The PDK used here is ASAP7 with modified .lib files: the timing, capacitance and power values were changed, while the .lef, .gds and wire RC files are unchanged. All results below are for the modified .lib, and differ from what the original PDK gives.

$ cat config.mk
export PLATFORM = asap7
export DESIGN_NAME = debug_mode_scheduler_flat
export DESIGN_NICKNAME = d
export VERILOG_FILES = /design/src/rtl/debug_mode_scheduler_if.sv /design/src/rtl/debug_mode_scheduler.sv /design/src/flat_wrapper.sv
export SDC_FILE = /design/constraint.sdc
export NUM_CORES = 1
export LEC_CHECK = 0
export ABC_AREA = 1
export BUFFER_PORTS_ARGS = -buffer_cell BUFx2_ASAP7_75t_R
export CAP_MARGIN = 20
export CORE_ASPECT_RATIO = 0.8
export CORE_MARGIN = 1
export CORE_UTILIZATION = 59
export CORNER = TC
export CTS_CLUSTER_DIAMETER = 50
export DETAILED_ROUTE_END_ITERATION = 12
export MAX_ROUTING_LAYER = M5
export PLACE_DENSITY_LB_ADDON = 0.3
export RECOVER_POWER = 50
export SYNTH_ARGS = -nofsm -noshare
export SYNTH_HDL_FRONTEND = slang
export SYNTH_SLANG_ARGS = --single-unit
export TC_NLDM_LIB_FILES = /design/modified/asap7sc7p5t_AO_RVT_TT_nldm_211120.lib /design/modified/asap7sc7p5t_INVBUF_RVT_TT_nldm_220122.lib /design/modified/asap7sc7p5t_OA_RVT_TT_nldm_211120.lib /design/modified/asap7sc7p5t_SIMPLE_RVT_TT_nldm_211120.lib /design/modified/asap7sc7p5t_SEQ_RVT_TT_nldm_220123.lib
$ cat constraint.sdc
# times in ps, capacitances in fF
create_clock -name clk -period 325 [get_ports clk]
set_input_delay 48.75 -clock clk [delete_from_list [all_inputs] [get_ports clk]]
set_output_delay 48.75 -clock clk [all_outputs]
set_load 2 [all_outputs]
$ cat src/rtl/debug_mode_scheduler_if.sv
// Command/handshake bundle between the debugger front end and the mode scheduler.
// The slave side is the scheduler; the master side drives received bytes and done pulses.
interface debug_mode_scheduler_if #(
    parameter int CNT_W = 32
);
    logic [7:0]       i_rx_data;
    logic             is_rx_done;
    logic             is_load_done;
    logic             is_fast_done;
    logic             is_step_done;
    logic             is_stop_pipe;
    logic             os_load_start;
    logic             os_fast_start;
    logic             os_step_start;
    logic             os_cmd_err;
    logic             os_timeout;
    logic [2:0]       o_state;
    logic             o_busy;
    logic             o_loaded;
    logic [CNT_W-1:0] o_step_count;

    modport slave (
        input  i_rx_data, is_rx_done, is_load_done, is_fast_done, is_step_done, is_stop_pipe,
        output os_load_start, os_fast_start, os_step_start, os_cmd_err, os_timeout,
        output o_state, o_busy, o_loaded, o_step_count
    );

    modport master (
        output i_rx_data, is_rx_done, is_load_done, is_fast_done, is_step_done, is_stop_pipe,
        input  os_load_start, os_fast_start, os_step_start, os_cmd_err, os_timeout,
        input  o_state, o_busy, o_loaded, o_step_count
    );
endinterface

$ cat src/rtl/debug_mode_scheduler.sv
// Debugger top-level sequencer: decodes UART command bytes and runs exactly one debug mode
// (load, continuous run, single step) at a time, with an optional per-mode watchdog.
module debug_mode_scheduler #(
    parameter logic [7:0] CMD_LOAD = 8'h4C,
    parameter logic [7:0] CMD_FAST = 8'h43,
    parameter logic [7:0] CMD_STEP = 8'h53,
    parameter logic [7:0] CMD_EXIT = 8'h45,
    parameter int         CNT_W    = 32,
    parameter int         TIMEOUT  = 0
) (
    input logic                   clk,
    input logic                   rst,
    debug_mode_scheduler_if.slave dbg
);
    typedef enum logic [2:0] {
        ST_IDLE      = 3'd0,
        ST_LOAD      = 3'd1,
        ST_FAST      = 3'd2,
        ST_STEP_WAIT = 3'd3,
        ST_STEP_RUN  = 3'd4
    } state_e;

    localparam int              WD_W    = (TIMEOUT > 1) ? $clog2(TIMEOUT) : 1;
    localparam logic [WD_W-1:0] WD_LAST = WD_W'(TIMEOUT - 1);

    state_e           state_q, state_d;
    logic             loaded_q, loaded_d;
    logic             halt_q, halt_d;
    logic [CNT_W-1:0] count_q, count_d;
    logic [WD_W-1:0]  wd_q, wd_d;
    logic             load_start_q, load_start_d;
    logic             fast_start_q, fast_start_d;
    logic             step_start_q, step_start_d;
    logic             cmd_err_q, cmd_err_d;
    logic             timeout_q, timeout_d;
    logic             busy_q, busy_d;
    logic             wd_expire;

    // Expiry fires on the last allowed cycle so the IDLE return lands exactly TIMEOUT cycles in.
    assign wd_expire = (TIMEOUT != 0) && (wd_q == WD_LAST);

    always_comb begin
        state_d      = state_q;
        loaded_d     = loaded_q;
        halt_d       = halt_q;
        count_d      = count_q;
        load_start_d = 1'b0;
        fast_start_d = 1'b0;
        step_start_d = 1'b0;
        cmd_err_d    = 1'b0;
        timeout_d    = 1'b0;

        unique case (state_q)
            ST_IDLE: begin
                if (dbg.is_rx_done) begin
                    if (dbg.i_rx_data == CMD_LOAD) begin
                        state_d      = ST_LOAD;
                        load_start_d = 1'b1;
                    end else if (dbg.i_rx_data == CMD_FAST && loaded_q) begin
                        state_d      = ST_FAST;
                        fast_start_d = 1'b1;
                    end else if (dbg.i_rx_data == CMD_STEP && loaded_q) begin
                        state_d = ST_STEP_WAIT;
                        count_d = '0;
                    end else begin
                        cmd_err_d = 1'b1;
                    end
                end
            end
            ST_LOAD: begin
                // Bytes arriving here are program data for the loader, not commands.
                if (dbg.is_load_done) begin
                    state_d  = ST_IDLE;
                    loaded_d = 1'b1;
                end else if (wd_expire) begin
                    state_d   = ST_IDLE;
                    timeout_d = 1'b1;
                    loaded_d  = 1'b0;
                end
            end
            ST_FAST: begin
                cmd_err_d = dbg.is_rx_done;
                if (dbg.is_fast_done) begin
                    state_d  = ST_IDLE;
                    loaded_d = 1'b0;
                end else if (wd_expire) begin
                    state_d   = ST_IDLE;
                    timeout_d = 1'b1;
                    loaded_d  = 1'b0;
                end
            end
            ST_STEP_WAIT: begin
                if (dbg.is_rx_done) begin
                    if (dbg.i_rx_data == CMD_STEP) begin
                        state_d      = ST_STEP_RUN;
                        step_start_d = 1'b1;
                        count_d      = count_q + {{(CNT_W-1){1'b0}}, 1'b1};
                    end else if (dbg.i_rx_data == CMD_EXIT) begin
                        state_d = ST_IDLE;
                    end else begin
                        cmd_err_d = 1'b1;
                    end
                end
            end
            ST_STEP_RUN: begin
                cmd_err_d = dbg.is_rx_done;
                if (dbg.is_step_done) begin
                    if (halt_q || dbg.is_stop_pipe) begin
                        state_d  = ST_IDLE;
                        loaded_d = 1'b0;
                    end else begin
                        state_d = ST_STEP_WAIT;
                    end
                end else if (wd_expire) begin
                    state_d   = ST_IDLE;
                    timeout_d = 1'b1;
                    loaded_d  = 1'b0;
                end else if (dbg.is_stop_pipe) begin
                    halt_d = 1'b1;
                end
            end
            default: begin
                state_d = ST_IDLE;
            end
        endcase

        // HALT only matters for the step in flight; forget it once the step run ends.
        if (state_d != ST_STEP_RUN) begin
            halt_d = 1'b0;
        end

        busy_d = (state_d == ST_LOAD) || (state_d == ST_FAST) || (state_d == ST_STEP_RUN);

        if ((state_d != state_q) || !busy_q) begin
            wd_d = '0;
        end else begin
            wd_d = wd_q + WD_W'(1);
        end
    end

    always_ff @(posedge clk or posedge rst) begin
        if (rst) begin
            state_q      <= ST_IDLE;
            loaded_q     <= 1'b0;
            halt_q       <= 1'b0;
            count_q      <= '0;
            wd_q         <= '0;
            load_start_q <= 1'b0;
            fast_start_q <= 1'b0;
            step_start_q <= 1'b0;
            cmd_err_q    <= 1'b0;
            timeout_q    <= 1'b0;
            busy_q       <= 1'b0;
        end else begin
            state_q      <= state_d;
            loaded_q     <= loaded_d;
            halt_q       <= halt_d;
            count_q      <= count_d;
            wd_q         <= wd_d;
            load_start_q <= load_start_d;
            fast_start_q <= fast_start_d;
            step_start_q <= step_start_d;
            cmd_err_q    <= cmd_err_d;
            timeout_q    <= timeout_d;
            busy_q       <= busy_d;
        end
    end

    assign dbg.os_load_start = load_start_q;
    assign dbg.os_fast_start = fast_start_q;
    assign dbg.os_step_start = step_start_q;
    assign dbg.os_cmd_err    = cmd_err_q;
    assign dbg.os_timeout    = timeout_q;
    assign dbg.o_state       = state_q;
    assign dbg.o_busy        = busy_q;
    assign dbg.o_loaded      = loaded_q;
    assign dbg.o_step_count  = count_q;
endmodule

$ cat src/flat_wrapper.sv
// flat-port wrapper written by rule: the top's interface ports become plain ports
module debug_mode_scheduler_flat 
#(
    parameter logic [7:0] CMD_LOAD = 8'h4C,
    parameter logic [7:0] CMD_FAST = 8'h43,
    parameter logic [7:0] CMD_STEP = 8'h53,
    parameter logic [7:0] CMD_EXIT = 8'h45,
    parameter int         CNT_W    = 32,
    parameter int         TIMEOUT  = 0
)
  (clk, rst, dbg_i_rx_data, dbg_is_rx_done, dbg_is_load_done, dbg_is_fast_done, dbg_is_step_done, dbg_is_stop_pipe, dbg_os_load_start, dbg_os_fast_start, dbg_os_step_start, dbg_os_cmd_err, dbg_os_timeout, dbg_o_state, dbg_o_busy, dbg_o_loaded, dbg_o_step_count);
  debug_mode_scheduler_if #(.CNT_W(CNT_W)) dbg_i ();
  input logic clk;
  input logic rst;
  input wire logic [$bits(dbg_i.i_rx_data)-1:0] dbg_i_rx_data;
  input wire logic [$bits(dbg_i.is_rx_done)-1:0] dbg_is_rx_done;
  input wire logic [$bits(dbg_i.is_load_done)-1:0] dbg_is_load_done;
  input wire logic [$bits(dbg_i.is_fast_done)-1:0] dbg_is_fast_done;
  input wire logic [$bits(dbg_i.is_step_done)-1:0] dbg_is_step_done;
  input wire logic [$bits(dbg_i.is_stop_pipe)-1:0] dbg_is_stop_pipe;
  output wire logic [$bits(dbg_i.os_load_start)-1:0] dbg_os_load_start;
  output wire logic [$bits(dbg_i.os_fast_start)-1:0] dbg_os_fast_start;
  output wire logic [$bits(dbg_i.os_step_start)-1:0] dbg_os_step_start;
  output wire logic [$bits(dbg_i.os_cmd_err)-1:0] dbg_os_cmd_err;
  output wire logic [$bits(dbg_i.os_timeout)-1:0] dbg_os_timeout;
  output wire logic [$bits(dbg_i.o_state)-1:0] dbg_o_state;
  output wire logic [$bits(dbg_i.o_busy)-1:0] dbg_o_busy;
  output wire logic [$bits(dbg_i.o_loaded)-1:0] dbg_o_loaded;
  output wire logic [$bits(dbg_i.o_step_count)-1:0] dbg_o_step_count;
  assign dbg_i.i_rx_data = dbg_i_rx_data;
  assign dbg_i.is_rx_done = dbg_is_rx_done;
  assign dbg_i.is_load_done = dbg_is_load_done;
  assign dbg_i.is_fast_done = dbg_is_fast_done;
  assign dbg_i.is_step_done = dbg_is_step_done;
  assign dbg_i.is_stop_pipe = dbg_is_stop_pipe;
  assign dbg_os_load_start = dbg_i.os_load_start;
  assign dbg_os_fast_start = dbg_i.os_fast_start;
  assign dbg_os_step_start = dbg_i.os_step_start;
  assign dbg_os_cmd_err = dbg_i.os_cmd_err;
  assign dbg_os_timeout = dbg_i.os_timeout;
  assign dbg_o_state = dbg_i.o_state;
  assign dbg_o_busy = dbg_i.o_busy;
  assign dbg_o_loaded = dbg_i.o_loaded;
  assign dbg_o_step_count = dbg_i.o_step_count;
  debug_mode_scheduler #(.CMD_LOAD(CMD_LOAD), .CMD_FAST(CMD_FAST), .CMD_STEP(CMD_STEP), .CMD_EXIT(CMD_EXIT), .CNT_W(CNT_W), .TIMEOUT(TIMEOUT)) u_core (.clk(clk), .rst(rst), .dbg(dbg_i));
endmodule
$ cat asap7_excerpts/config.mk
# Excerpt of asap7/config.mk
# The design's config.mk overrides what is set with ?=.
export DONT_USE_CELLS          = *x1p*_ASAP7* *xp*_ASAP7*
export DONT_USE_CELLS          += SDF* ICG*
export MIN_ROUTING_LAYER       ?= M2
export MIN_CLK_ROUTING_LAYER   ?= M4
export MAX_ROUTING_LAYER       ?= M7
$ cat asap7_excerpts/tech.lef
# Excerpt of asap7/lef/asap7_tech_1x_201209.lef
LAYER M2
  TYPE ROUTING ;
  DIRECTION HORIZONTAL ;
  WIDTH 0.018 ;
  PITCH 0.045 0.036 ;
END M2
LAYER M3
  TYPE ROUTING ;
  DIRECTION VERTICAL ;
  PITCH 0.036 ;
  WIDTH 0.018 ;
END M3
LAYER M4
  TYPE ROUTING ;
  DIRECTION HORIZONTAL ;
  PITCH 0.048 ;
  WIDTH 0.024 ;
END M4
LAYER M5
  TYPE ROUTING ;
  DIRECTION VERTICAL ;
  PITCH 0.048 ;
  WIDTH 0.024 ;
END M5
LAYER M6
  TYPE ROUTING ;
  DIRECTION HORIZONTAL ;
  PITCH 0.064 ;
  WIDTH 0.032 ;
END M6
LAYER M7
  TYPE ROUTING ;
  DIRECTION VERTICAL ;
  PITCH 0.064 ;
  WIDTH 0.032 ;
  TYPE ROUTING ;
  DIRECTION VERTICAL ;
END M7
# Excerpt of asap7/lef/asap7sc7p5t_28_R_1x_220121a.lef
SITE asap7sc7p5t
  CLASS CORE ;
  SIZE 0.054 BY 0.270 ;
END asap7sc7p5t
$ cat asap7_excerpts/setRC.tcl
# Excerpt of asap7/setRC.tcl
# Resistance in kohm and capacitance in fF, per um of wire. Final timing uses extracted values instead.
set_layer_rc -layer M2 -resistance 4.62311E-02 -capacitance 1.84542E-01
set_layer_rc -layer M3 -resistance 3.63251E-02 -capacitance 1.53955E-01
set_layer_rc -layer M4 -resistance 2.03083E-02 -capacitance 1.89434E-01
set_layer_rc -layer M5 -resistance 1.93005E-02 -capacitance 1.71593E-01
set_layer_rc -layer M6 -resistance 1.18619E-02 -capacitance 1.76146E-01
set_layer_rc -layer M7 -resistance 1.25311E-02 -capacitance 1.47030E-01
set_wire_rc -signal -resistance 3.23151E-02 -capacitance 1.73323E-01
set_wire_rc -clock -resistance 5.13971E-02 -capacitance 1.44549E-01
$ cat asap7_excerpts/modified/cells.lib
/* modified .lib: these are not the original PDK's values */
/* Excerpt of the modified library that the flow read. It holds, for a selection of cell families,
   the type with the most instances after synthesis of run 1. Some cells of the worst setup path
   after layout of run 1 are included. Some of that path's arcs have their delay table, with only
   the index points near the path's slews and loads. Further tables are examples, with their first
   few index points only. All files have the units and conditions of the first. Other cells,
   attributes and tables are omitted. */
/* /design/modified/asap7sc7p5t_AO_RVT_TT_nldm_211120.lib (modified) */
library (asap7sc7p5t_AO_RVT_TT_nldm_211120) {
  delay_model : table_lookup;
  capacitive_load_unit (1,ff);
  leakage_power_unit : "1pW";
  time_unit : "1ps";
  voltage_unit : "1V";
  nom_voltage : 0.7;
  lu_table_template (delay_template_7x7_x1) {
    variable_1 : input_net_transition;
    variable_2 : total_output_net_capacitance;
  }
  cell (AO21x1_ASAP7_75t_R) {
    area : 0.08748;
    leakage_power () {
      value : 143.173;
    }
    pin (Y) {
      direction : output;
      function : "(A1 * A2) + (B)";
      timing () {
        related_pin : "A1";
        timing_sense : positive_unate;
        timing_type : combinational;
        cell_rise (delay_template_7x7_x1) {
          index_1 ("5, 10, 20");
          index_2 ("0.72, 1.44");
          values ( \
            "14.9774, 17.917", \
            "15.9726, 18.9108", \
            "17.8006, 20.742" \
          );
        }
      }
    }
    pin (A1) {
      direction : input;
      capacitance : 0.544905;
      rise_capacitance : 0.544905;
      fall_capacitance : 0.536529;
    }
    pin (A2) {
      direction : input;
      capacitance : 0.55862;
      rise_capacitance : 0.55862;
      fall_capacitance : 0.558218;
    }
    pin (B) {
      direction : input;
      capacitance : 0.559322;
      rise_capacitance : 0.55322;
      fall_capacitance : 0.559322;
    }
  }
}
/* /design/modified/asap7sc7p5t_INVBUF_RVT_TT_nldm_220122.lib (modified) */
library (asap7sc7p5t_INVBUF_RVT_TT_nldm_211120) {
  lu_table_template (delay_template_7x7_x1) {
    variable_1 : input_net_transition;
    variable_2 : total_output_net_capacitance;
  }
  cell (BUFx2_ASAP7_75t_R) {
    area : 0.0729;
    leakage_power () {
      value : 136.426;
    }
    pin (Y) {
      direction : output;
      function : "A";
      timing () {
        related_pin : "A";
        timing_sense : positive_unate;
        timing_type : combinational;
        cell_rise (delay_template_7x7_x1) {
          index_1 ("5, 10, 20");
          index_2 ("1.44, 2.88, 5.76");
          values ( \
            "16.4535, 19.6749, 25.4798", \
            "18.1807, 21.3344, 27.2457", \
            "21.3194, 24.4944, 30.2737" \
          );
        }
      }
    }
    pin (A) {
      direction : input;
      capacitance : 0.390024;
      rise_capacitance : 0.390024;
      fall_capacitance : 0.389988;
    }
  }
  cell (INVx1_ASAP7_75t_R) {
    area : 0.04374;
    leakage_power () {
      value : 40.4155;
    }
    pin (Y) {
      direction : output;
      function : "!A";
      timing () {
        related_pin : "A";
        timing_sense : negative_unate;
        timing_type : combinational;
        cell_fall (delay_template_7x7_x1) {
          index_1 ("10, 20, 40, 80");
          index_2 ("0.72, 1.44, 2.88, 5.76, 11.52");
          values ( \
            "9.9498, 13.1059, 19.1395, 31.1525, 55.1617", \
            "13.0369, 17.2528, 23.7382, 35.7291, 59.8547", \
            "17.117, 22.9912, 31.7123, 45.2132, 69.215", \
            "22.3912, 30.5961, 42.8236, 60.8138, 87.7667" \
          );
        }
      }
    }
    pin (A) {
      direction : input;
      capacitance : 0.446348;
      rise_capacitance : 0.446348;
      fall_capacitance : 0.446146;
    }
  }
}
/* /design/modified/asap7sc7p5t_OA_RVT_TT_nldm_211120.lib (modified) */
library (asap7sc7p5t_OA_RVT_TT_nldm_211120) {
  lu_table_template (delay_template_7x7_x1) {
    variable_1 : input_net_transition;
    variable_2 : total_output_net_capacitance;
  }
  power_lut_template (power_template_7x7_x1) {
    variable_1 : input_transition_time;
    variable_2 : total_output_net_capacitance;
  }
  cell (OAI21x1_ASAP7_75t_R) {
    area : 0.11664;
    leakage_power () {
      value : 110.667;
    }
    pin (Y) {
      direction : output;
      function : "(!A1 * !A2) + (!B)";
      timing () {
        related_pin : "A1";
        timing_sense : negative_unate;
        timing_type : combinational;
        cell_rise (delay_template_7x7_x1) {
          index_1 ("20, 40, 80");
          index_2 ("0.72, 1.44, 2.88");
          values ( \
            "11.5463, 13.8777, 18.2754", \
            "15.0097, 18.0869, 23.3248", \
            "19.7439, 23.7897, 30.7657" \
          );
        }
      }
      internal_power () {
        related_pin : "B";
        when : "(!A1 * A2)";
        rise_power (power_template_7x7_x1) {
          index_1 ("5, 10, 20");
          index_2 ("0.72, 1.44");
          values ( \
            "0.391018, 0.395218", \
            "0.379629, 0.387235", \
            "0.374679, 0.376902" \
          );
        }
      }
    }
    pin (A1) {
      direction : input;
      capacitance : 1.02341;
      rise_capacitance : 1.02341;
      fall_capacitance : 1.00929;
    }
    pin (A2) {
      direction : input;
      capacitance : 0.876297;
      rise_capacitance : 0.876297;
      fall_capacitance : 0.876228;
    }
    pin (B) {
      direction : input;
      capacitance : 1.15063;
      rise_capacitance : 1.14867;
      fall_capacitance : 1.15063;
    }
  }
}
/* /design/modified/asap7sc7p5t_SIMPLE_RVT_TT_nldm_211120.lib (modified) */
library (asap7sc7p5t_SIMPLE_RVT_TT_nldm_211120) {
  lu_table_template (delay_template_7x7_x1) {
    variable_1 : input_net_transition;
    variable_2 : total_output_net_capacitance;
  }
  power_lut_template (power_template_7x7_x1) {
    variable_1 : input_transition_time;
    variable_2 : total_output_net_capacitance;
  }
  cell (AND2x2_ASAP7_75t_R) {
    area : 0.08748;
    leakage_power () {
      value : 130.314;
    }
    pin (Y) {
      direction : output;
      function : "(A * B)";
      timing () {
        related_pin : "B";
        timing_sense : positive_unate;
        timing_type : combinational;
        cell_rise (delay_template_7x7_x1) {
          index_1 ("20, 40");
          index_2 ("1.44, 2.88");
          values ( \
            "21.6811, 24.902", \
            "26.267, 29.5667" \
          );
        }
      }
    }
    pin (A) {
      direction : input;
      capacitance : 0.410827;
      rise_capacitance : 0.410827;
      fall_capacitance : 0.399588;
    }
    pin (B) {
      direction : input;
      capacitance : 0.447374;
      rise_capacitance : 0.447121;
      fall_capacitance : 0.447374;
    }
  }
  cell (NAND2x1_ASAP7_75t_R) {
    area : 0.08748;
    leakage_power () {
      value : 95.7973;
    }
    pin (Y) {
      direction : output;
      function : "(!A) + (!B)";
      timing () {
        related_pin : "B";
        timing_sense : negative_unate;
        timing_type : combinational;
        cell_rise (delay_template_7x7_x1) {
          index_1 ("10, 20, 40, 80");
          index_2 ("1.44, 2.88, 5.76");
          values ( \
            "12.9052, 18.6615, 29.9804", \
            "16.4443, 22.1985, 33.4674", \
            "22.0621, 29.2885, 40.9799", \
            "30.0826, 39.8723, 54.7649" \
          );
        }
      }
    }
    pin (A) {
      direction : input;
      capacitance : 0.861459;
      rise_capacitance : 0.861459;
      fall_capacitance : 0.829955;
    }
    pin (B) {
      direction : input;
      capacitance : 0.861588;
      rise_capacitance : 0.860293;
      fall_capacitance : 0.861588;
    }
  }
  cell (NOR2x1_ASAP7_75t_R) {
    area : 0.08748;
    leakage_power () {
      value : 101.758;
    }
    pin (Y) {
      direction : output;
      function : "(!A * !B)";
      timing () {
        related_pin : "A";
        timing_sense : negative_unate;
        timing_type : combinational;
        cell_fall (delay_template_7x7_x1) {
          index_1 ("40, 80");
          index_2 ("2.88, 5.76");
          values ( \
            "28.907, 38.9181", \
            "38.9324, 52.358" \
          );
        }
      }
      internal_power () {
        related_pin : "B";
        rise_power (power_template_7x7_x1) {
          index_1 ("5, 10");
          index_2 ("0.72, 1.44, 2.88");
          values ( \
            "0.228081, 0.232551, 0.235763", \
            "0.22085, 0.227728, 0.229636" \
          );
        }
      }
    }
    pin (A) {
      direction : input;
      capacitance : 0.710966;
      rise_capacitance : 0.684258;
      fall_capacitance : 0.710966;
    }
    pin (B) {
      direction : input;
      capacitance : 0.722198;
      rise_capacitance : 0.722198;
      fall_capacitance : 0.720444;
    }
  }
  cell (OR3x1_ASAP7_75t_R) {
    area : 0.08748;
    leakage_power () {
      value : 94.835;
    }
    pin (Y) {
      direction : output;
      function : "(A) + (B) + (C)";
      timing () {
        related_pin : "A";
        timing_sense : positive_unate;
        timing_type : combinational;
        cell_rise (delay_template_7x7_x1) {
          index_1 ("5, 10");
          index_2 ("0.72, 1.44");
          values ( \
            "16.2317, 19.9653", \
            "18.2761, 22.0026" \
          );
        }
      }
    }
    pin (A) {
      direction : input;
      capacitance : 0.579679;
      rise_capacitance : 0.579679;
      fall_capacitance : 0.577624;
    }
    pin (B) {
      direction : input;
      capacitance : 0.542001;
      rise_capacitance : 0.530908;
      fall_capacitance : 0.542001;
    }
    pin (C) {
      direction : input;
      capacitance : 0.542281;
      rise_capacitance : 0.530154;
      fall_capacitance : 0.542281;
    }
  }
  cell (TIEHIx1_ASAP7_75t_R) {
    area : 0.04374;
    leakage_power () {
      value : 0.587478;
    }
    pin (H) {
      direction : output;
      function : "1";
    }
  }
  cell (XOR2x2_ASAP7_75t_R) {
    area : 0.16038;
    leakage_power () {
      value : 339.799;
    }
    pin (Y) {
      direction : output;
      function : "(A * !B) + (!A * B)";
      timing () {
        related_pin : "A";
        timing_sense : positive_unate;
        timing_type : combinational;
        when : "!B";
        cell_rise (delay_template_7x7_x1) {
          index_1 ("5, 10");
          index_2 ("1.44, 2.88, 5.76");
          values ( \
            "27.7728, 32.4829, 40.5553", \
            "29.2272, 33.9341, 42.0064" \
          );
        }
      }
    }
    pin (A) {
      direction : input;
      capacitance : 0.73667;
      rise_capacitance : 0.671318;
      fall_capacitance : 0.73667;
    }
    pin (B) {
      direction : input;
      capacitance : 0.777625;
      rise_capacitance : 0.777625;
      fall_capacitance : 0.77147;
    }
  }
}
/* /design/modified/asap7sc7p5t_SEQ_RVT_TT_nldm_220123.lib (modified) */
library (asap7sc7p5t_SEQ_RVT_TT_nldm_220123) {
  lu_table_template (delay_template_7x7) {
    variable_1 : input_net_transition;
    variable_2 : total_output_net_capacitance;
  }
  power_lut_template (passive_power_template_7x1) {
    variable_1 : input_transition_time;
  }
  cell (DFFASRHQNx1_ASAP7_75t_R) {
    area : 0.37908;
    leakage_power () {
      value : 352.037;
    }
    pin (QN) {
      direction : output;
      function : "IQN";
      timing () {
        related_pin : "CLK";
        timing_sense : non_unate;
        timing_type : rising_edge;
        cell_rise (delay_template_7x7) {
          index_1 ("20, 40, 80");
          index_2 ("1.44, 2.88, 5.76");
          values ( \
            "68.3408, 77.8042, 93.4587", \
            "74.516, 83.9915, 99.6504", \
            "83.2877, 92.7633, 108.422" \
          );
        }
      }
    }
    pin (CLK) {
      direction : input;
      capacitance : 0.342545;
      rise_capacitance : 0.342545;
      fall_capacitance : 0.341211;
      internal_power () {
        when : "(!D * !RESETN * !SETN * !QN)";
        rise_power (passive_power_template_7x1) {
          index_1 ("5, 10, 20");
          values ( \
            "0.416542, 0.412008, 0.404396" \
          );
        }
      }
    }
    pin (D) {
      direction : input;
      capacitance : 0.415642;
      rise_capacitance : 0.415642;
      fall_capacitance : 0.413479;
    }
    pin (RESETN) {
      direction : input;
      capacitance : 0.547445;
      rise_capacitance : 0.547445;
      fall_capacitance : 0.54562;
    }
    pin (SETN) {
      direction : input;
      capacitance : 0.798793;
      rise_capacitance : 0.797158;
      fall_capacitance : 0.798793;
    }
    ff (IQN,IQNN) {
      clear : "!SETN";
      clocked_on : "CLK";
      next_state : "!D";
      preset : "!RESETN";
    }
  }
}
The following results are with the modified .lib, not the original.
Yosys cells after proc, flatten, opt, wreduce, memory -nomap -nowiden
Index checks and enable logic that the tools add are counted.
W data, S select, Z words.
Cells by class
  add/sub/neg operators: 1
  equality and inequality tests: 23
  multiplexer cells: 46
  reductions and logical operators: 14
Operators by type and width (number)
  $mux W32: 6
  $pmux W32 S2: 1
  $add A32 B1 Y32 const B: 1
  $eq A8 B7 Y1 const B: 4
  $mux W3: 10
  $mux W1: 25
  $pmux W3 S5: 1
  $ne A2 B2 Y1 const B: 7
  $eq A3 B2 Y1 const B: 3
  $ne A2 B1 Y1 const B: 4
  $reduce_and A7 Y1: 1
  $eq A3 B1 Y1 const B: 2
  $eq A3 B3 Y1 const B: 2
  $pmux W1 S3: 2
  $reduce_bool A2 Y1: 3
  $reduce_and A5 Y1: 1
  $logic_not A3 Y1: 1
  $logic_or A1 B1 Y1: 3
  $ne A3 B3 Y1 const B: 1
  $reduce_and A3 Y1: 1
  $reduce_bool A3 Y1: 1
  $logic_and A1 B1 Y1: 2
  $mux W2: 1
  $reduce_or A2 Y1: 1
Storage, ports and cells
  flip-flop bits (word level): 42
  input port bits: 15
  output and inout port bits: 42
  word-level logic and storage cells: 93

Depth between registers and ports, before layout
Gate-level depths: netlist of run 1.
  depth in word-level cells: 10
  gate-level depth with buffers: 11
  mapped depth without buffers: 10

Worst setup path after synthesis of run 1
No wires, ideal clock.
  path type: reg2reg
  from: reg u_core.state_q[0] (netlist: u_core.dbg.o_state[0])
  to: reg u_core.count_q[0] (netlist: u_core.dbg.o_step_count[0])
  setup time: 21.8 ps
  data arrival time: 275.1 ps
  data required time: 303.2 ps
  slack: 28.1 ps
  cell stages (with the launch flop): 12
  buffers on the path: 4
  clock period less this slack: 296.9 ps
  cell sequence: DFFASRHQNx1 > INVx4 > AND3x1 > BUFx6f > INVx5 > AO21x1 > AO21x1 > BUFx3 > AO21x1 > BUFx6f > BUFx12f > OAI21x1
On the way
  longest elaborated chain between the ends: 3
  elaborated cells between the ends (all ways): 11
  classes of those cells: eq/ne (7); mux (1); reduce/logical (3)
Ends and longest elaborated chain
  start: declaration: line debug_mode_scheduler.sv:26  | state_e state_q, state_d;
  start signal: assignment: line debug_mode_scheduler.sv:155  | state_q <= state_d;
  $eq A3 B2 Y1 / $logic_not A3 Y1 (equally long branches): line debug_mode_scheduler.sv:53  | unique case (state_q)
  $ne A2 B1 Y1 (no line) (tied with other cells)
  $reduce_and A7 Y1 (no line)
  end signal: assignment: line debug_mode_scheduler.sv:158  | count_q <= count_d;
  end: declaration: line debug_mode_scheduler.sv:29  | logic [CNT_W-1:0] count_q, count_d;
Several ways; a longest one is shown, not always the timed one.
A chain may end at the register's enable or synchronous reset.

Worst setup path in the final report of run 1
  from: reg u_core.count_q[0] (netlist: u_core.dbg.o_step_count[0])
  to: reg u_core.count_q[16] (netlist: u_core.dbg.o_step_count[16])
On the way
  longest elaborated chain between the ends: 4
Ends and longest elaborated chain
  $add A32 B1 Y32: line debug_mode_scheduler.sv:97  | count_d = count_q + {{(CNT_W-1){1'b0}}, 1'b1};
  $mux W32: line debug_mode_scheduler.sv:94  | if (dbg.i_rx_data == CMD_STEP) begin
  $mux W32: line debug_mode_scheduler.sv:93  | if (dbg.is_rx_done) begin
  $pmux W32 S2: line debug_mode_scheduler.sv:53
Every way passes these cells. The select of a mux whose other input is x is not followed.

Use of the excerpt's cells after synthesis of run 1
Cells by type
  OAI21x1: number 83, total area 9.681 um2
  INVx1: number 66, total area 2.887 um2
  NOR2x1: number 47, total area 4.112 um2
  NAND2x1: number 44, total area 3.849 um2
  DFFASRHQNx1: number 42, total area 15.921 um2
  AND2x2: number 34, total area 2.974 um2
  AO21x1: number 14, total area 1.225 um2
  XOR2x2: number 12, total area 1.925 um2
  BUFx2: number 12, total area 0.875 um2
  OR3x1: number 2, total area 0.175 um2
  TIEHIx1: number 1, total area 0.044 um2
  other types (16): number 74, total area 9.069 um2
  total: number 431, total area 52.736 um2

Slew, load and delay along the final worst setup path of run 1
Extracted parasitics: loads include the wires, and delays are computed at the effective capacitance, not at the whole load.
Launch
  path type: reg2reg
  clock arrival at the launching flip-flop: 46.7 ps
Arc by arc
  DFFASRHQNx1: pins CLK to QN, edges rise to rise, wire delay to the input 0.0 ps, input transition 28.7 ps, fanout 4, output load 3.30 fF, cell delay 82.6 ps, arrival at the output 129.3 ps
  NOR2x1: pins A to Y, edges rise to fall, wire delay to the input 0.2 ps, input transition 48.3 ps, fanout 4, output load 3.54 fF, cell delay 33.4 ps, arrival at the output 162.9 ps
  NAND2x1: pins A to Y, edges fall to rise, wire delay to the input 0.2 ps, input transition 37.8 ps, fanout 3, output load 2.40 fF, cell delay 28.4 ps, arrival at the output 191.5 ps
  INVx1: pins A to Y, edges rise to fall, wire delay to the input 0.3 ps, input transition 32.3 ps, fanout 1, output load 0.90 fF, cell delay 16.8 ps, arrival at the output 208.6 ps
  NAND2x1: pins B to Y, edges fall to rise, wire delay to the input 0.0 ps, input transition 17.9 ps, fanout 4, output load 2.63 fF, cell delay 20.4 ps, arrival at the output 229.0 ps
  INVx1: pins A to Y, edges rise to fall, wire delay to the input 0.2 ps, input transition 29.3 ps, fanout 5, output load 4.09 fF, cell delay 32.6 ps, arrival at the output 261.8 ps
  NAND2x1: pins B to Y, edges fall to rise, wire delay to the input 0.4 ps, input transition 44.1 ps, fanout 3, output load 2.51 fF, cell delay 28.3 ps, arrival at the output 290.5 ps
  AND2x2: pins B to Y, edges rise to rise, wire delay to the input 0.2 ps, input transition 32.8 ps, fanout 1, output load 1.03 fF, cell delay 23.7 ps, arrival at the output 314.4 ps
  OAI21x1: pins A2 to Y, edges rise to fall, wire delay to the input 0.1 ps, input transition 10.1 ps, fanout 1, output load 1.16 fF, cell delay 8.0 ps, arrival at the output 322.5 ps
  OAI21x1: pins A1 to Y, edges fall to rise, wire delay to the input 0.1 ps, input transition 23.7 ps, fanout 1, output load 0.57 fF, cell delay 11.7 ps, arrival at the output 334.3 ps
End of the path
  data arrival time: 334.3 ps
  data required time: 353.4 ps
  slack: 19.1 ps

The following results are with the modified .lib, not the original.
==> results of run 1 <==
==> cell usage in the layout, fill, tap and decap left out <==
| cell | count |
|---|---|
| AND2x2 | 34 |
| AND3x1 | 20 |
| AND4x1 | 7 |
| AO21x1 | 14 |
| AO22x1 | 1 |
| AOI21x1 | 8 |
| AOI22x1 | 1 |
| BUFx2 | 63 |
| BUFx3 | 4 |
| BUFx6f | 2 |
| DFFASRHQNx1 | 42 |
| INVx1 | 66 |
| INVx3 | 2 |
| INVx4 | 1 |
| INVx5 | 1 |
| NAND2x1 | 44 |
| NAND3x1 | 10 |
| NOR2x1 | 47 |
| NOR3x1 | 9 |
| OA21x2 | 5 |
| OAI21x1 | 83 |
| OAI22x1 | 2 |
| OR3x1 | 2 |
| TIEHIx1 | 42 |
| TIELOx1 | 1 |
| XOR2x2 | 12 |
==> logic make-up after synthesis <==
logic type             share of synthesized area, %
AND/OR/NAND/NOR                                31.5
XOR/XNOR                                       3.65
flip-flops                                     30.2
AO/OA/AOI/OAI                                  24.5
other                                         0.166
buffers and inverters                          9.98
==> worst max-delay path: cells and delay by family, from the launching register on <==
family                 cells  cell delay (ps)
AO/OA/AOI/OAI              2               20
buffers and inverters      2               49
flip-flops                 1               83
AND/OR/NAND/NOR            5              134
==> power by group <==
part	switching [W]	internal [W]	total, W
Sequential	0.0000105	0.000171	0.000181
Combinational	0.000182	0.0000905	0.000273
Clock	0.0000396	0.0000321	0.0000717
==> cell usage after synthesis (all sizes together), types with 8 or more instances <==
| library cell | number |
|---|---|
| DFFASRHQN | 42 |
| AOI21 | 8 |
| NAND2 | 44 |
| AND2 | 34 |
| NOR3 | 9 |
| INV | 70 |
| AO21 | 14 |
| NAND3 | 10 |
| AND3 | 20 |
| XOR2 | 12 |
| BUF | 18 |
| NOR2 | 47 |
| OAI21 | 83 |
==> flip-flops by register name, summed over array words and instances, names as in the netlist <==
signal / cells
u_core.dbg.o_step_count: 32
u_core.dbg.o_state: 3
u_core.dbg.o_busy: 1
u_core.dbg.o_loaded: 1
u_core.dbg.os_cmd_err: 1
u_core.dbg.os_fast_start: 1
u_core.dbg.os_load_start: 1
u_core.dbg.os_step_start: 1
u_core.halt_q: 1
==> how the worst max path moves through the flow <==
| stage | slack [ps] | cells past startpoint | start | end |
|---|---|---|---|---|
| after floorplan | 28 | 11 | u_core.dbg.o_state[0] | u_core.dbg.o_step_count[0] |
| after global placement | 28 | 8 | u_core.dbg.o_state[0] | u_core.dbg.o_step_count[26] |
| after detailed placement | 24 | 8 | u_core.dbg.o_state[0] | u_core.dbg.o_step_count[26] |
| after CTS | 22 | 8 | u_core.dbg.o_state[0] | u_core.dbg.o_step_count[13] |
| after global routing | 5 | 9 | u_core.dbg.o_step_count[0] | u_core.dbg.o_step_count[16] |
| final | 19 | 9 | u_core.dbg.o_step_count[0] | u_core.dbg.o_step_count[16] |
==> per-layer routing <==
layer / up-vias / routed length [um] / GRT usage, %
M1: 1515 / - / -
M2: 2138 / 410 / 25.4
M3: 266 / 514 / 20.1
M4: 38 / 111 / 1.72
M5: 0 / 24 / 2.05
M6: 0 / 0 / -
M7: - / 0 / -
==> cell type report <==
cell class	count	area [sq um]	area share [%]
Sequential cell	42	15.9	26.7
Timing Repair Buffer	62	4.72	7.94
Tap cell	62	1.81	3.04
Clock buffer	7	0.510	0.857
Multi-Input combinational cell	299	31.5	52.9
Tie cell	43	1.88	3.16
Inverter	70	3.22	5.41
==> through the flow <==
stage,setup slack (ps),util [%]
final,19.1,67.5
after global routing,5.46,67.5
after CTS,22.4,67.6
after detailed placement,23.7,67.0
after global placement,27.6,67.0
after floorplan,28.1,-
==> key figures, run 1 <==
Placement
  • Dpl cells: 578
  • Hpwl dp: 832 um
  • Port bufs: 55
  • GP Congestion: 0.634
  • Cell Area, Placed: 59.1 sq um

Worst setup path
  • Worst-path cell chain: NOR2x1 -> NAND2x1 -> INVx1 -> NAND2x1 -> INVx1 -> NAND2x1 -> AND2x2 -> OAI21x1 -> OAI21x1
  • Worst Setup End Kind: register
  • Cell mode on critical path: NAND2x1
  • R2R Path End: u_core.dbg.o_step_count[16]
  • Worst r2r path cells: 9
  • Crit start category: register
  • Critical path class: register to register
  • Slowest CP cell: DFFASRHQNx1
  • R2r setup slk: 19 ps
  • Max stage delay on crit path: 83 ps
  • Critical path arrival: 334 ps
  • Required @ worst endpoint: 353 ps
  • Worst reg2reg startpoint: u_core.dbg.o_step_count[0]
  • CP Max Fanout: 5

Clock tree
  • Post-CTS sizing: 0
  • Worst-Skew Late Latency: 48 ps
  • Worst-path clk slew: 29 ps
  • TritonCTS Buffers: 5
  • CTS Hold Bufs: 0
  • Sink Count: 42
  • Postcts setup bufs: 0
  • CTS max path bufs: 2
  • CTS tree: done
  • Htree depth: 2
  • Root buffer cell: BUFx2

STA
  • Worst clock skew: 4.70 ps
  • Tmin final: 306 ps
  • Fin. Hold Viols: 0
  • Final slew viol count: 0
  • Hold WS: 19.2 ps
  • Slew HR: 53.9%
  • Unrepaired setup endpoints after global routing: false
  • Max Fclk: 3270 MHz
  • Endpoints failing setup: 0
  • Period utilisation layout: 94.1%
  • Actual slew at the worst max-slew pin: 148 ps
  • Setup TNS: 0 ps

Routing
  • Routed vias: 3957
  • Routed WL: 1060 um
  • Vias per std cell: 6.76
  • Iteration-0 DRC Markers: 70
  • WL per Instance: 1.81 um
  • Final ANT Viol Nets: 0
  • DRT Pass-1 Iters: 4
  • Residual DRC: 0

Outcome
  • Status: complete, no violations

Synth
  • Ranking of synthesized cells by area: DFFASRHQNx1, OAI21x1, NOR2x1
  • Share of the yosys chip area belonging to registers: 30.2%
  • Synth warn: 1
  • Asr flop ratio synth: 100%
  • Synth Register Bits: 42
  • Synth area leader: DFFASRHQNx1
  • Primary FF master, synth: DFFASRHQNx1
  • Post-Synthesis Cells: 431
  • Avg Cell Area, Syn: 0.122 sq um
  • Area of the mapped netlist: 52.7 sq um
  • Synth cell types: 27
  • Synth top area share: 30.2%

Hold path
  • Hold Crit Depth: 3
  • Hold endpoint: u_core.halt_q
  • Min-Delay Path Class: input port to register
  • Hold Crit Start: dbg_is_stop_pipe

Global route
  • Gr usage total: 13.2%
  • First-pass GRT wire length: 1770 um
  • Vias in the first global route: 3758
  • Largest net degree at the start of global routing: 33
  • Remaining Overflow, GRT: 0

Power
  • Lkg Pwr: 45.6 nW
  • Total Power: 0.000526 W
  • Pwr dens: 8830 mW/mm^2
  • Peak supply drop: 6850 uV

Floorplan
  • Ports: 57
  • DIE AREA: 131 sq um
  • Core ar.: 88.1 sq um
  • FP Rows: 31
  • Die H: 10.5 um
  • Initial core utilization: 59.8%
  • DIE WIDTH: 12.6 um

Layout
  • Area delta synth->final: 12.9%
  • Net count, final: 538
  • Fill cell count: 507
  • Layout cell share with drive strength beyond 1: 23.7%
  • Final Instance Area: 59.5 sq um
  • Final Non-Filler Cells: 585
  • Ant. Diodes: 0

Flow run
  • Max-Cap Viols: 0
(Power assumes the default switching activity.)
==> run 2, diff against run 1 <==
--- a/config.mk
+++ b/config.mk
@@ -8,9 +8,11 @@
 export ABC_AREA = 1
 export BUFFER_PORTS_ARGS = -buffer_cell BUFx2_ASAP7_75t_R
 export CAP_MARGIN = 20
+export CELL_PAD_IN_SITES_DETAIL_PLACEMENT = 1
+export CELL_PAD_IN_SITES_GLOBAL_PLACEMENT = 1
 export CORE_ASPECT_RATIO = 0.8
 export CORE_MARGIN = 1
-export CORE_UTILIZATION = 59
+export CORE_UTILIZATION = 46
 export CORNER = TC
 export CTS_CLUSTER_DIAMETER = 50
 export DETAILED_ROUTE_END_ITERATION = 12
The following results are with the modified .lib, not the original.
==> key figures, run 2 (synthesized netlist as in run 1, its figures left out) <==
Layout
  • Commonest non-fill, non-tap cell in the layout: OAI21x1
  • Max FFs per register: 32 (unchanged)
  • Final Instance Area: 60.7 sq um (+1.9%)
  • Most frequent cells in the layout: OAI21x1, INVx1, BUFx2
  • Net count, final: 542 (+0.74%)
  • Ant. Diodes: 0 (unchanged)
  • Layout cell share with drive strength beyond 1: 24.4% (+0.72 points)
  • Area delta synth->final: 15.0%

Worst setup path
  • Crit path depth: 7 (-2)
  • CP Max Fanout: 31 (+26)
  • Slowest CP cell: DFFASRHQNx1
  • Worst path bufs/invs: 3 (+1)
  • Crit start category: register
  • Top delay family on crit path: buffers and inverters
  • Worst r2r path cells: 7 (-2)
  • Required @ worst endpoint: 358 ps (+5 ps)
  • Critical path class: register to register
  • Max stage delay on crit path: 82 ps (about the same)
  • Critical path arrival: 336 ps (about the same)
  • Worst Setup End Kind: register
  • Cell mode on critical path: OAI21x1
  • Worst-path cell chain: INVx4 -> AND3x1 -> BUFx6f -> AO21x1 -> BUFx3 -> OAI21x1 -> OAI21x1

Floorplan
  • DIE AREA: 162 sq um (+23%)
  • Die H: 11.6 um (+11%)
  • Initial core utilization: 46.8% (-13 points)
  • DIE WIDTH: 14.0 um (+11%)
  • Core ar.: 113 sq um (+28%)
  • FP Rows: 35 (+13%)
  • Ports: 57 (unchanged)

Power
  • Peak supply drop: 5250 uV (-23%)
  • Pwr dens: 9870 mW/mm^2 (+12%)
  • Total Power: 0.000599 W (+14%)
  • Lkg Pwr: 47.1 nW (+3.3%)

Global route
  • Remaining Overflow, GRT: 0 (unchanged)
  • Largest net degree at the start of global routing: 43 (+30%)
  • Gr usage total: 11.6% (-1.6 points)
  • First-pass GRT wire length: 1880 um (+6.3%)
  • Vias in the first global route: 3833 (+2.0%)

Routing
  • Vias per std cell: 6.49 (-4.0%)
  • Final ANT Viol Nets: 0 (unchanged)
  • Routed WL: 1140 um (+7.6%)
  • Routed vias: 3883 (-1.9%)
  • M3 WL: 567 um (+10%)
  • WL M4: 75 um (-32%)
  • Residual DRC: 0 (unchanged)
  • WL per Instance: 1.91 um (+5.3%)
  • Iteration-0 DRC Markers: 69 (-1.4%)
  • WL M2: 471 um (+15%)
  • DRT Pass-1 Iters: 3 (-1)

Clock tree
  • Root buffer cell: BUFx4
  • CTS max path bufs: 2 (unchanged)
  • Htree depth: 2 (unchanged)
  • Postcts setup bufs: 0 (unchanged)
  • CTS tree: done
  • TritonCTS Buffers: 5 (unchanged)
  • Post-CTS sizing: 0 (unchanged)
  • CTS Hold Bufs: 0 (unchanged)
  • Sink Count: 42 (unchanged)
  • Worst-Skew Late Latency: 52 ps (+4 ps)
  • Worst-path clk slew: 21 ps (-8 ps)

Placement
  • Port bufs: 55 (unchanged)
  • Hpwl dp: 904 um (+8.6%)
  • Cell Area, Placed: 59.8 sq um (+1.2%)
  • GP Congestion: 0.585 (-7.7%)

Flow run
  • Max-Cap Viols: 0 (unchanged)

STA
  • Endpoints failing setup: 0 (unchanged)
  • Worst clock skew: 3.32 ps (-1.37 ps)
  • Final slew viol count: 0 (unchanged)
  • Actual slew at the worst max-slew pin: 149 ps (+1.44 ps)
  • Setup TNS: 0 ps (unchanged)
  • Period utilisation layout: 93.1% (-1.0 points)
  • Slew HR: 53.5% (-0.45 points)
  • Unrepaired setup endpoints after global routing: false
  • Fin. Hold Viols: 0 (unchanged)
  • Max Fclk: 3310 MHz (+1.1%)
  • Tmin final: 303 ps (-3.35 ps)

Outcome
  • Status: complete, no violations

Hold path
  • Min-Delay Path Class: input port to register
  • Hold Crit Depth: 3 (unchanged)
[run 2: changes by cell type in the layout (fill, tap and decap cells not counted), sizes merged]
cell / change
BUF: +5
[run 2: per-layer routing]
layer  track usage [%]  vias to the layer above  part of all wire [%]
M3                18.5                      170                    50
M7                   -                        -                     0
M2                21.0                     2147                    41
M4                2.07                       42                   6.6
M1                   -                     1524                     -
M5                1.70                        0                   2.4
M6                   -                        0                     0
[run 2: final timing paths]
| check | startpoint | endpoint | slack, ps |
|---|---|---|---|
| max in group asynchronous | rst | u_core.dbg.o_step_count[26] | 251 |
| min in group asynchronous | rst | u_core.dbg.o_step_count[1] | 38 |
| worst min-delay path | dbg_is_stop_pipe | u_core.halt_q | 15 |
| worst min register to register | u_core.halt_q | u_core.halt_q | 57 |
| worst max-delay path | u_core.dbg.o_state[0] | u_core.dbg.o_step_count[17] | 22 |
| worst max register to register | u_core.dbg.o_state[0] | u_core.dbg.o_step_count[17] | 22 |
[run 2: where the power goes]
part,internal (W),switching (W)
logic,0.000115,0.000189
registers,0.000171,0.00000933
clock network,0.0000724,0.0000412
[run 2: stage by stage]
step / utilization [%] / cells / worst slack, ps / hold slack [ps]
2_1_floorplan: - / 472 / 28.1 / 54.4
3_3_place_gp: 53.0 / 590 / 30.0 / 55.6
3_5_place_dp: 53.0 / 590 / 23.2 / 57.8
4_1_cts: 53.8 / 598 / 24.2 / 13.3
5_1_grt: 53.8 / 598 / 13.4 / 13.9
6_report: 53.8 / 598 / 22.5 / 15.1
[run 2: cell type report]
cell class / instances / area (sq um)
Sequential cell: 42 / 15.9
Tie cell: 43 / 1.88
Multi-Input combinational cell: 299 / 31.5
Tap cell: 70 / 2.04
Fill cell: 871 / 52.1
Inverter: 70 / 3.22
Timing Repair Buffer: 66 / 5.23
Clock buffer: 8 / 0.904
[run 2: worst register-to-register path: stages (launching register included)]
cell,delay (ps)
DFFASRHQNx1,82
INVx4,21
AND3x1,34
BUFx6f,41
AO21x1,33
BUFx3,42
OAI21x1,24
OAI21x1,7
==> run 3, diff against run 2 <==
--- a/config.mk
+++ b/config.mk
@@ -6,7 +6,7 @@
 export NUM_CORES = 1
 export LEC_CHECK = 0
 export ABC_AREA = 1
-export BUFFER_PORTS_ARGS = -buffer_cell BUFx2_ASAP7_75t_R
+export BUFFER_PORTS_ARGS = -buffer_cell BUFx4_ASAP7_75t_R
 export CAP_MARGIN = 20
 export CELL_PAD_IN_SITES_DETAIL_PLACEMENT = 1
 export CELL_PAD_IN_SITES_GLOBAL_PLACEMENT = 1
The following results are with the modified .lib, not the original.
==> key figures, run 3 (synthesized netlist as in run 1, its figures left out) <==
Global route
  • Vias in the first global route: 3912 (+2.1%)
  • Largest net degree at the start of global routing: 43 (unchanged)
  • Remaining Overflow, GRT: 0 (unchanged)
  • Gr usage total: 11.8% (+0.13 points)
  • First-pass GRT wire length: 1890 um (+0.21%)

Clock tree
  • Sink Count: 42 (unchanged)
  • Post-CTS sizing: 0 (unchanged)
  • CTS Hold Bufs: 0 (unchanged)
  • TritonCTS Buffers: 5 (unchanged)
  • Postcts setup bufs: 0 (unchanged)
  • Root buffer cell: BUFx4
  • CTS max path bufs: 2 (unchanged)
  • Worst-Skew Late Latency: 52 ps (about the same)
  • Htree depth: 2 (unchanged)
  • CTS tree: done
  • Worst-path clk slew: 20 ps (about the same)

Routing
  • Vias per std cell: 6.59 (+1.4%)
  • Routed WL: 1140 um (unchanged)
  • Iteration-0 DRC Markers: 70 (+1.4%)
  • WL per Instance: 1.91 um (+0.34%)
  • WL M4: 75 um (unchanged)
  • WL M2: 473 um (+0.42%)
  • Residual DRC: 0 (unchanged)
  • M3 WL: 557 um (-1.8%)
  • Final ANT Viol Nets: 0 (unchanged)
  • DRT Pass-1 Iters: 3 (unchanged)
  • Routed vias: 3925 (+1.1%)

Power
  • Lkg Pwr: 51.3 nW (+8.9%)
  • Peak supply drop: 3760 uV (-28%)
  • Pwr dens: 9500 mW/mm^2 (-3.8%)

Floorplan
  • Core ar.: 113 sq um (unchanged)
  • Ports: 57 (unchanged)
  • DIE AREA: 162 sq um (unchanged)
  • DIE WIDTH: 14.0 um (unchanged)
  • Die H: 11.6 um (unchanged)
  • FP Rows: 35 (unchanged)
  • Initial core utilization: 46.8% (unchanged)

Worst setup path
  • Critical path arrival: 336 ps (about the same)
  • Worst Setup End Kind: register
  • CP Max Fanout: 31 (unchanged)
  • Critical path class: register to register
  • Worst path bufs/invs: 3 (unchanged)
  • Worst reg2reg startpoint: u_core.dbg.o_state[0]
  • Worst-path cell chain: INVx4 -> AND3x1 -> BUFx6f -> AO21x1 -> BUFx3 -> OAI21x1 -> OAI21x1
  • Worst r2r path cells: 7 (unchanged)
  • Slowest CP cell: DFFASRHQNx1
  • R2R Path End: u_core.dbg.o_step_count[5]
  • Max stage delay on crit path: 82 ps (about the same)
  • Cell mode on critical path: OAI21x1
  • Crit path depth: 7 (unchanged)
  • Crit start category: register
  • Top delay family on crit path: buffers and inverters
  • Crit path capture: u_core.dbg.o_step_count[5]
  • R2r setup slk: 22 ps (about the same)
  • Required @ worst endpoint: 358 ps (about the same)
  • CP Launch Point: u_core.dbg.o_state[0]

Placement
  • Port bufs: 55 (unchanged)
  • Cell Area, Placed: 61.4 sq um (+2.7%)
  • Hpwl dp: 901 um (-0.25%)
  • GP Congestion: 0.580 (-0.96%)

Layout
  • Max FFs per register: 32 (unchanged)
  • Final Instance Area: 62.0 sq um (+2.2%)
  • Fill cell count: 854 (-2.0%)
  • Net count, final: 542 (unchanged)
  • Most frequent cells in the layout: OAI21x1, INVx1, BUFx4
  • Commonest non-fill, non-tap cell in the layout: OAI21x1
  • Layout cell share with drive strength beyond 1: 24.1% (-0.29 points)
  • Area delta synth->final: 17.6%
  • Ant. Diodes: 0 (unchanged)

STA
  • Worst clock skew: 2.52 ps (-0.805 ps)
  • Final slew viol count: 0 (unchanged)
  • Period utilisation layout: 93.2% (+0.14 points)
  • Unrepaired setup endpoints after global routing: false
  • Max Fclk: 3300 MHz (-0.15%)
  • Endpoints failing setup: 0 (unchanged)
  • Setup TNS: 0 ps (unchanged)
  • Tmin final: 303 ps (+0.447 ps)
  • Actual slew at the worst max-slew pin: 149 ps (-0.351 ps)
  • Slew HR: 53.6% (+0.11 points)
  • Fin. Hold Viols: 0 (unchanged)

Outcome
  • Status: complete, no violations

Hold path
  • Hold Crit Depth: 3 (unchanged)
  • Min-Delay Path Class: input port to register

Flow run
  • Max-Cap Viols: 0 (unchanged)
run 3: how the worst min path moves through the flow:
stage                    end        startpoint
3_5_place_dp   u_core.halt_q     u_core.halt_q
3_3_place_gp   u_core.halt_q     u_core.halt_q
5_1_grt        u_core.halt_q  dbg_is_stop_pipe
4_1_cts        u_core.halt_q  dbg_is_stop_pipe
6_report       u_core.halt_q  dbg_is_stop_pipe
2_1_floorplan  u_core.halt_q     u_core.halt_q
run 3: layout make-up:
class | count | area, sq um | share of cell area [%]
clock buffers | 6 | 0.627 | 1.01
inverters | 70 | 3.22 | 5.20
multi-input cells | 299 | 31.5 | 50.8
flip-flops and latches | 42 | 15.9 | 25.7
well taps | 70 | 2.04 | 3.29
tie cells | 43 | 1.88 | 3.03
repair buffers | 66 | 6.84 | 11.0
run 3: power by group:
| group | internal, W | switching (W) |
|---|---|---|
| sequential | 0.000172 | 0.00000950 |
| combinational | 0.000129 | 0.000190 |
| clock | 0.0000494 | 0.0000397 |
| total | 0.000350 | 0.000239 |
run 3: metrics by stage:
stage | total power (W) | worst slack, ps | utilization [%] | hold slack (ps) | cells
final | 0.000589 | 22.0 | 55.0 | 23.7 | 596
after global routing | 0.000611 | 13.0 | 55.0 | 22.2 | 596
after CTS | 0.000595 | 23.7 | 55.0 | 21.1 | 596
after detailed placement | 0.000507 | 24.4 | 54.4 | 59.6 | 590
after global placement | 0.000503 | 30.8 | 54.4 | 55.6 | 590
after floorplan | 0.000449 | 28.1 | - | 54.4 | 472
run 3: worst register-to-register path, delay by kind of cell, from the launching register on:
kind | cells | stage delay (ps)
AOI/OAI and AO/OA | 3 | 62
and+or+nand+nor | 1 | 35
buffers and inverters | 3 | 106
DFF | 1 | 82
run 3: metal layers:
layer	GRT usage, %	vias to the layer above	share of wire [%]
M5	2.29	0	3.0
M7	-	-	0
M4	2.07	40	6.6
M3	18.2	168	49
M6	-	0	0
M1	-	1522	-
M2	21.3	2195	41
